==> src/rtl/vermi_branch_vic_pkg.sv <==
// Shared types and cause codes for the next-PC unit and its interrupt arbiter.
// No logic; widths here are upper bounds, per-instance widths come from parameters.
package vermi_branch_vic_pkg;

    typedef logic [31:0] word_t;

    localparam int IRQ_MAX = 16;
    typedef logic [IRQ_MAX-1:0] irq_vec_t;

    typedef enum logic [2:0] {
        BR_EQ  = 3'd0,
        BR_NE  = 3'd1,
        BR_LT  = 3'd4,
        BR_GE  = 3'd5,
        BR_LTU = 3'd6,
        BR_GEU = 3'd7
    } br_op_t;

    typedef struct packed {
        logic   is_jump;
        logic   is_branch;
        logic   is_mret;
        logic   is_trap;
        br_op_t br_op;
    } instruction_t;

    typedef struct packed {
        logic        irq;
        logic [26:0] rsvd;
        logic [3:0]  code;
    } cause_t;

    localparam word_t CAUSE_ECALL    = 32'h0000_000B;
    localparam word_t CAUSE_IRQ_FLAG = 32'h8000_0000;

    function automatic cause_t irq_cause(input logic [3:0] id);
        return cause_t'(CAUSE_IRQ_FLAG | {28'b0, id});
    endfunction

endpackage

==> src/rtl/vermi_irq_arbiter.sv <==
// Rising-edge IRQ latch with mask and lowest-index-first priority selection.
// Latency: an edge becomes a candidate the cycle after it is seen.
// Backpressure: pending bits are held until the owner asserts take.
module vermi_irq_arbiter #(
    parameter int N_IRQ = 4,
    parameter int IDW   = (N_IRQ > 1) ? $clog2(N_IRQ) : 1
) (
    input  logic             clk,
    input  logic             reset,
    input  logic [N_IRQ-1:0] irq,
    input  logic [N_IRQ-1:0] irq_mask,
    input  logic             take,
    output logic             any,
    output logic [IDW-1:0]   id,
    output logic [N_IRQ-1:0] clr
);

    logic [N_IRQ-1:0] pending_q, pending_d;
    logic [N_IRQ-1:0] irq_prev_q, irq_prev_d;
    logic [N_IRQ-1:0] rise;
    logic [N_IRQ-1:0] cand;

    always_comb begin
        rise = irq & ~irq_prev_q;
        cand = pending_q & irq_mask;
        any  = |cand;
        id   = '0;
        // Scan downwards so the lowest set index is the last one written.
        for (int i = N_IRQ - 1; i >= 0; i--) begin
            if (cand[i]) begin
                id = IDW'(i);
            end
        end
        clr = '0;
        if (take && any) begin
            clr[id] = 1'b1;
        end
        // A fresh edge on the line being cleared keeps it pending.
        pending_d  = (pending_q & ~clr) | rise;
        irq_prev_d = irq;
    end

    always_ff @(posedge clk) begin
        if (reset) begin
            pending_q  <= '0;
            irq_prev_q <= '0;
        end else begin
            pending_q  <= pending_d;
            irq_prev_q <= irq_prev_d;
        end
    end

endmodule

==> src/rtl/vermi_branch_vic.sv <==
// Next-PC select (sequential, jump/branch, MRET, trap, vectored IRQ) with mepc/mcause.
// Latency: pc_next is combinational; mepc/mcause/in_irq/irq_ack update on the next clock.
// Backpressure: enable=0 freezes architectural state while edges are still latched.
module vermi_branch_vic
    import vermi_branch_vic_pkg::*;
#(
    parameter int    N_IRQ        = 4,
    parameter word_t IRQ_BASE     = 32'h0000_0100,
    parameter word_t TRAP_ADDRESS = 32'h0000_0080,
    parameter bit    VECTORED     = 1'b1,
    localparam int   IDW          = (N_IRQ > 1) ? $clog2(N_IRQ) : 1
) (
    input  logic             clk,
    input  logic             reset,
    input  logic             enable,
    input  logic [N_IRQ-1:0] irq,
    input  logic [N_IRQ-1:0] irq_mask,
    input  instruction_t     instr,
    input  word_t            xs1,
    input  word_t            xs2,
    input  word_t            address,
    input  word_t            pc_incr,
    output word_t            pc_next,
    output word_t            mepc,
    output word_t            mcause,
    output logic             in_irq,
    output logic             irq_ack,
    output logic [IDW-1:0]   irq_ack_id
);

    logic             taken;
    word_t            pc_target;
    logic             take;
    logic             accept;
    logic             any;
    logic [IDW-1:0]   id;
    logic [N_IRQ-1:0] clr;

    word_t          mepc_q, mepc_d;
    cause_t         mcause_q, mcause_d;
    logic           in_irq_q, in_irq_d;
    logic           irq_ack_q, irq_ack_d;
    logic [IDW-1:0] irq_ack_id_q, irq_ack_id_d;

    assign take   = enable & ~in_irq_q;
    assign accept = |clr;

    vermi_irq_arbiter #(
        .N_IRQ (N_IRQ),
        .IDW   (IDW)
    ) u_arbiter (
        .clk      (clk),
        .reset    (reset),
        .irq      (irq),
        .irq_mask (irq_mask),
        .take     (take),
        .any      (any),
        .id       (id),
        .clr      (clr)
    );

    always_comb begin
        case (instr.br_op)
            BR_EQ:   taken = (xs1 == xs2);
            BR_NE:   taken = (xs1 != xs2);
            BR_LT:   taken = ($signed(xs1) < $signed(xs2));
            BR_GE:   taken = ($signed(xs1) >= $signed(xs2));
            BR_LTU:  taken = (xs1 < xs2);
            BR_GEU:  taken = (xs1 >= xs2);
            default: taken = 1'b0;
        endcase

        if (instr.is_mret) begin
            pc_target = mepc_q;
        end else if (instr.is_jump || (instr.is_branch && taken)) begin
            pc_target = address & 32'hFFFF_FFFC;
        end else begin
            pc_target = pc_incr;
        end

        if (accept) begin
            pc_next = VECTORED ? (IRQ_BASE + (word_t'(id) << 2)) : IRQ_BASE;
        end else if (instr.is_trap) begin
            pc_next = TRAP_ADDRESS;
        end else begin
            pc_next = pc_target;
        end
    end

    always_comb begin
        mepc_d       = mepc_q;
        mcause_d     = mcause_q;
        in_irq_d     = in_irq_q;
        irq_ack_d    = accept;
        irq_ack_id_d = irq_ack_id_q;
        if (accept) begin
            // MRET+accept with in_irq low: pc_target is old mepc, so it is preserved.
            mepc_d       = pc_target;
            mcause_d     = irq_cause(4'(id));
            in_irq_d     = 1'b1;
            irq_ack_id_d = id;
        end else if (enable) begin
            if (instr.is_trap) begin
                mepc_d   = pc_target;
                mcause_d = cause_t'(CAUSE_ECALL);
            end
            if (instr.is_mret) begin
                in_irq_d = 1'b0;
            end
        end
    end

    always_ff @(posedge clk) begin
        if (reset) begin
            mepc_q       <= '0;
            mcause_q     <= '0;
            in_irq_q     <= 1'b0;
            irq_ack_q    <= 1'b0;
            irq_ack_id_q <= '0;
        end else begin
            mepc_q       <= mepc_d;
            mcause_q     <= mcause_d;
            in_irq_q     <= in_irq_d;
            irq_ack_q    <= irq_ack_d;
            irq_ack_id_q <= irq_ack_id_d;
        end
    end

    assign mepc       = mepc_q;
    assign mcause     = mcause_q;
    assign in_irq     = in_irq_q;
    assign irq_ack    = irq_ack_q;
    assign irq_ack_id = irq_ack_id_q;

endmodule
==> config.mk <==
export PLATFORM = asap7
export DESIGN_NAME = vermi_branch_vic
export DESIGN_NICKNAME = d
export VERILOG_FILES = /design/src/rtl/vermi_branch_vic_pkg.sv /design/src/rtl/vermi_irq_arbiter.sv /design/src/rtl/vermi_branch_vic.sv
export SDC_FILE = /design/constraint.sdc
export NUM_CORES = 1
export LEC_CHECK = 0
export ABC_AREA = 0
export BUFFER_PORTS_ARGS = -buffer_cell BUFx2_ASAP7_75t_R
export CAP_MARGIN = 20
export CORE_AREA = 0.5 0.5 13.8 14
export CORNER = TC
export DETAILED_ROUTE_END_ITERATION = 8
export DIE_AREA = 0 0 14.3 14.5
export MAX_ROUTING_LAYER = M5
export PLACE_DENSITY_LB_ADDON = 0.15
export SYNTH_ARGS = -nofsm -noshare
export SYNTH_HDL_FRONTEND = slang
export SYNTH_HIERARCHICAL = 1
export SYNTH_MINIMUM_KEEP_SIZE = 0
export SYNTH_SLANG_ARGS = --single-unit
==> constraint.sdc <==
# times in ps, capacitances in fF
create_clock -name clk -period 390 [get_ports clk]
set_input_delay 39 -clock clk [delete_from_list [all_inputs] [get_ports clk]]
set_output_delay 39 -clock clk [all_outputs]
set_load 3 [all_outputs]
### Word level (Yosys, flattened, before mapping)

Cells that the tools add are included.

| storage, ports and cells | value |
|---|---|
| flip-flop bits (word level) | 48 |
| output and inout bits | 100 |
| bits of input ports | 146 |
| word-level logic and storage cells | 66 |

| cells by class | value |
|---|---|
| $lt $le $gt $ge | 6 |
| reduce and logical (&&, ||, !) cells | 14 |
| muxes and demuxes | 21 |
| eq/ne operators | 7 |
| bitwise gates (word level) | 8 |
| $add $sub $neg | 1 |

Operators with widths:

| cell | number |
|---|---|
| $mux W32 | 10 |
| $ge A32 B32 Y1 | 2 |
| $lt A32 B32 Y1 | 2 |
| $eq A32 B32 Y1 | 1 |
| $ne A32 B32 Y1 | 1 |
| $and A4 B4 Y4 | 3 |
| $eq A3 B3 Y1 const B | 4 |
| $add A9 B4 Y10 const A | 1 |
| $mux W2 | 4 |
| $not A4 Y4 | 2 |
| $reduce_or A4 Y1 | 2 |
| $pmux W1 S6 | 1 |
| $reduce_and A2 Y1 | 3 |
| $reduce_bool A2 Y1 | 3 |
| $reduce_or A5 Y1 | 1 |
| $mux W1 | 4 |
| $mux W4 | 1 |
| $or A4 B4 Y4 | 1 |
| $eq A3 B1 Y1 const B | 1 |
| $logic_and A1 B1 Y1 | 3 |
| $logic_not A3 Y1 | 1 |
| $lt A2 B3 Y1 const B | 1 |
| $demux W1 S2 | 1 |
| $ge A2 B1 Y1 const B | 1 |
| other kinds (3) | 3 |

### Logic depth before layout (Yosys ltp)

| logic depth | value |
|---|---|
| depth in word-level cells | 13 |
| mapped depth | 12 |
| depth with buffers taken out | 10 |

### Cells and area by module

Netlist, hierarchy kept.

Modules (own cells, without submodules):

| module | area each (um^2) | seq. area each (um^2) | cells each | instances |
|---|---|---|---|---|
| vermi_branch_vic | 74.066 | 11.664 | 688 | 1 |
| vermi_irq_arbiter | 5.322 | 2.333 | 43 | 1 |

### Worst setup path before layout

No wires, ideal clock.

| path | value |
|---|---|
| path kind | input to output |
| from | input xs2[28] |
| to | output pc_next[2] |
| buffers on the path | 1 |
| data required time | 351.0 ps |
| path slack | -34.1 ps |
| stages | 11 |
| arrival | 385.1 ps |
| cell sequence | INVx1 -> OA222x2 -> AND3x1 -> AND4x1 -> AOI211x1 -> AO32x1 -> AO221x2 -> BUFx6f -> AND3x1 -> OR4x1 -> AO221x1 |

| between the ends | value |
|---|---|
| word-level cells in the longest chain between the ends | 8 |
| elaborated cells between the ends (all ways) | 13 |
| classes of those cells | order compare (4); eq/ne (2); mux (5); reduce/logical (2) |

RTL lines:

| item | line | source |
|---|---|---|
| from (decl) | vermi_branch_vic.sv:20 | `input word_t xs2,` |
| $ge A32 B32 Y1 (tied with other cells) | vermi_branch_vic.sv:69 | `BR_GEU: taken = (xs1 >= xs2);` |
| $pmux W1 S6 * | vermi_branch_vic.sv:63 | `case (instr.br_op)` |
| $logic_and A1 B1 Y1 * | vermi_branch_vic.sv:75 | `end else if (instr.is_jump \|\| (instr.is_branch && taken)) begin` |
| $logic_or A1 B1 Y1 * | vermi_branch_vic.sv:75 |  |
| $mux W32 * | vermi_branch_vic.sv:75 |  |
| $mux W32 * | vermi_branch_vic.sv:73 | `if (instr.is_mret) begin` |
| $mux W32 * | vermi_branch_vic.sv:83 | `end else if (instr.is_trap) begin` |
| $mux W32 * | vermi_branch_vic.sv:81 | `if (accept) begin` |
| to (decl) | vermi_branch_vic.sv:23 | `output word_t pc_next,` |

Mark *: on every way between the ends. The rest lies on a longest branch, timed or not.

### Worst setup path after layout

| path | value |
|---|---|
| from | input xs1[12] |
| to | output pc_next[19] |

| between the ends | value |
|---|---|
| word-level cells in the longest chain between the ends | 8 |
| elaborated cells between the ends (all ways) | 13 |
| classes of those cells | order compare (4); eq/ne (2); mux (5); reduce/logical (2) |

RTL lines:

| item | line | source |
|---|---|---|
| from (decl) | vermi_branch_vic.sv:19 | `input word_t xs1,` |
| $ge A32 B32 Y1 (tied with other cells) | vermi_branch_vic.sv:69 |  |
| $pmux W1 S6 * | vermi_branch_vic.sv:63 |  |
| $logic_and A1 B1 Y1 * | vermi_branch_vic.sv:75 |  |
| $logic_or A1 B1 Y1 * | vermi_branch_vic.sv:75 |  |
| $mux W32 * | vermi_branch_vic.sv:75 |  |
| $mux W32 * | vermi_branch_vic.sv:73 |  |
| $mux W32 * | vermi_branch_vic.sv:83 |  |
| $mux W32 * | vermi_branch_vic.sv:81 |  |

Marked as above.

==> flow_summary.json <==
{
  "status": "finished, violations left",
  "violations": "negative setup slack",
  "crit_path_end_kind": "primary output",
  "port_buffers": 215,
  "fill_cells": 1063,
  "globalplace.congestion": 0.641,
  "worst-path-buf-inv": 3,
  "synth_area_um2": 79.3,
  "fin_util": 0.616,
  "cp_cell_sequence": "BUFx3 > XNOR2x2 > AND4x1 > AND3x1 > AND4x1 > OAI21x1 > OA211x2 > AO221x2 > BUFx6f > AND3x1 > OR4x1 > OA211x2 > BUFx6f",
  "routedWlPerCell_um": 1.84,
  "max-slew-margin-rel": 0.627,
  "final-setup-viol-count": 32,
  "cpLargestDelayFamily": "simple AND/OR/NAND/NOR gates",
  "grt_pass1_wl_mm": 3.19,
  "grt_max_degree": 43,
  "wl_mm": 2.02,
  "syn2layout_area_growth_pct": 35.9,
  "grt_usage": 0.148,
  "syn_avg_cell_area_um2": 0.109,
  "worstPathArrival_ps": 429,
  "placed_cells": 1081,
  "total_power_mw": 0.581,
  "slew_viol_final": 0,
  "die_area_um2": 207,
  "setup_slack_ps": -78.3,
  "drt-pass1-iter-count": 4,
  "rsz0062_at_grt": "yes",
  "crit_type": "in -> out",
  "ant_nets": 0,
  "m2_length_um": 760,
  "grt-ovfl-total": 0,
  "gr-usage-m2": 0.247,
  "cts_max_level": 2,
  "hold_start": "enable",
  "place_ws_ps": -85.7,
  "syn_inst": 730,
  "hold_path.class": "in -> reg",
  "rows": 49,
  "drc": 0,
  "drt_iter0_drc": 169,
  "hold-path-cell-count": 3,
  "numCtsBuffers": 5,
  "worst_pin_slew_ps": 119,
  "cp-start-kind": "input pin",
  "final_nets": 1145,
  "cp.depth": 13,
  "cts_sinks": 48,
  "cp_slowest_stage_delay_ps": 49,
  "pwr_density_cell_nw_per_um2": 5390,
  "crit_fanout": 7,
  "route.m4.wl_um": 176,
  "required_ps": 351,
  "ios": 246,
  "r2r_slack_ps": 38,
  "cts_root_buf": "BUFx4",
  "min_period_ps": 468,
  "core_area_um2": 175,
  "num_vias": 7632,
  "r2r_end": "mepc[8]",
  "insertion_delay_ps": 60,
  "fin_cells": 1098,
  "mostFrequentLayoutCells": "153 x BUFx2, 93 x BUFx3, 91 x INVx1, 73 x AND3x1, 71 x NAND2x1",
  "slowest_stage": "AO221x2",
  "busiest_layer": "M2",
  "use_m3": 0.235,
  "cap_viol_max_count": 0,
  "fmax_ghz": 2.14,
  "startpoint": "xs1[12]",
  "grt_use_m4": 0.0319,
  "rr_startpoint": "u_arbiter/pending_q[1]",
  "wl_m3_um": 967,
  "crit_path_end": "pc_next[19]",
  "antenna_cells_inserted": 0,
  "reg2reg_depth": 10,
  "post-route-period-util": 1.20,
  "viasPerCell": 6.95,
  "ys_warn_count": 33,
  "clk_pin_slew_ps": 31,
  "cts_tree": "done",
  "start_util": 0.453,
  "ir_worst_vdd_mv": 2.00,
  "fin_worst_hold_slack_ps": 6.69,
  "layout_commonest_cell": "BUFx2",
  "grt_pass1_vias": 7229,
  "dieHeight_um": 14.5,
  "hold_violations": 0,
  "p_leak_nw": 97.5,
  "layout-drive-gt1-share": 0.512,
  "die_x_um": 14.3,
  "hpwl_mm": 1.59,
  "cts.path.max_buffers": 2,
  "clock_skew_ps": 4.96
}
==> registers in the layout (all words and copies together), names as in the netlist <==
| name | count |
|---|---|
| in_irq | 1 |
| u_arbiter/irq_prev_q | 4 |
| irq_ack_id | 2 |
| mcause | 4 |
| mepc | 32 |
| u_arbiter/pending_q | 4 |
| irq_ack | 1 |
==> tightest hold or removal path, delay by kind of cell <==
kind | cells | cell delay (ps)
AOI/OAI and AO/OA | 2 | 29
buffers and inverters | 1 | 16
==> report_power, final <==
group          internal (mW)  total (mW)  switching (mW)
clock network         0.0276      0.0812          0.0536
logic                  0.174       0.322           0.148
registers              0.165       0.178          0.0126
==> final cells by class <==
class / count / area (µm²) / area share
Inverter: 95 / 4.21 / 0.0391
Tap cell: 98 / 2.86 / 0.0265
Multi-Input combinational cell: 510 / 55.5 / 0.515
Clock inverter: 3 / 0.467 / 0.00433
Timing Repair Buffer: 311 / 29.1 / 0.270
Clock buffer: 5 / 0.510 / 0.00473
Tie cell: 28 / 1.22 / 0.0114
Sequential cell: 48 / 14.0 / 0.130
==> how the worst min path moves through the flow <==
stage	slack (ps)	to
3_3_place_gp	53	mcause[1]
4_1_cts	6	mcause[31]
6_report	7	mcause[31]
5_1_grt	4	mcause[31]
2_1_floorplan	34	in_irq
3_5_place_dp	54	irq_ack_id[0]
==> repair_timing <==
| action | 4_1_cts | 5_1_grt |
|---|---|---|
| endpoints found under the setup margin | 32 | 32 |
| hold endpoints to repair | 7 | 0 |
| hold buffers | 5 | 0 |
| cloned | 1 | 0 |
| gates resized for setup | 143 | 3 |
| pin swaps | 15 | 5 |
| setup buffers | 3 | 0 |
==> per-stage QoR <==
stage	setup TNS, ps	instance area, µm²
CTS	-2396	108
finish	-2406	108
detailed placement	-3783	102
global route	-2698	108
floorplan	-879	80.5
global placement	-3671	102
==> per-layer routing <==
metal,up-vias,share of wire
M1,3109,-
M2,3896,0.38
M3,482,0.48
M4,145,0.087
M5,0,0.056
M6,0,0
M7,-,0
No activity file was read; power rests on OpenSTA's default activity.
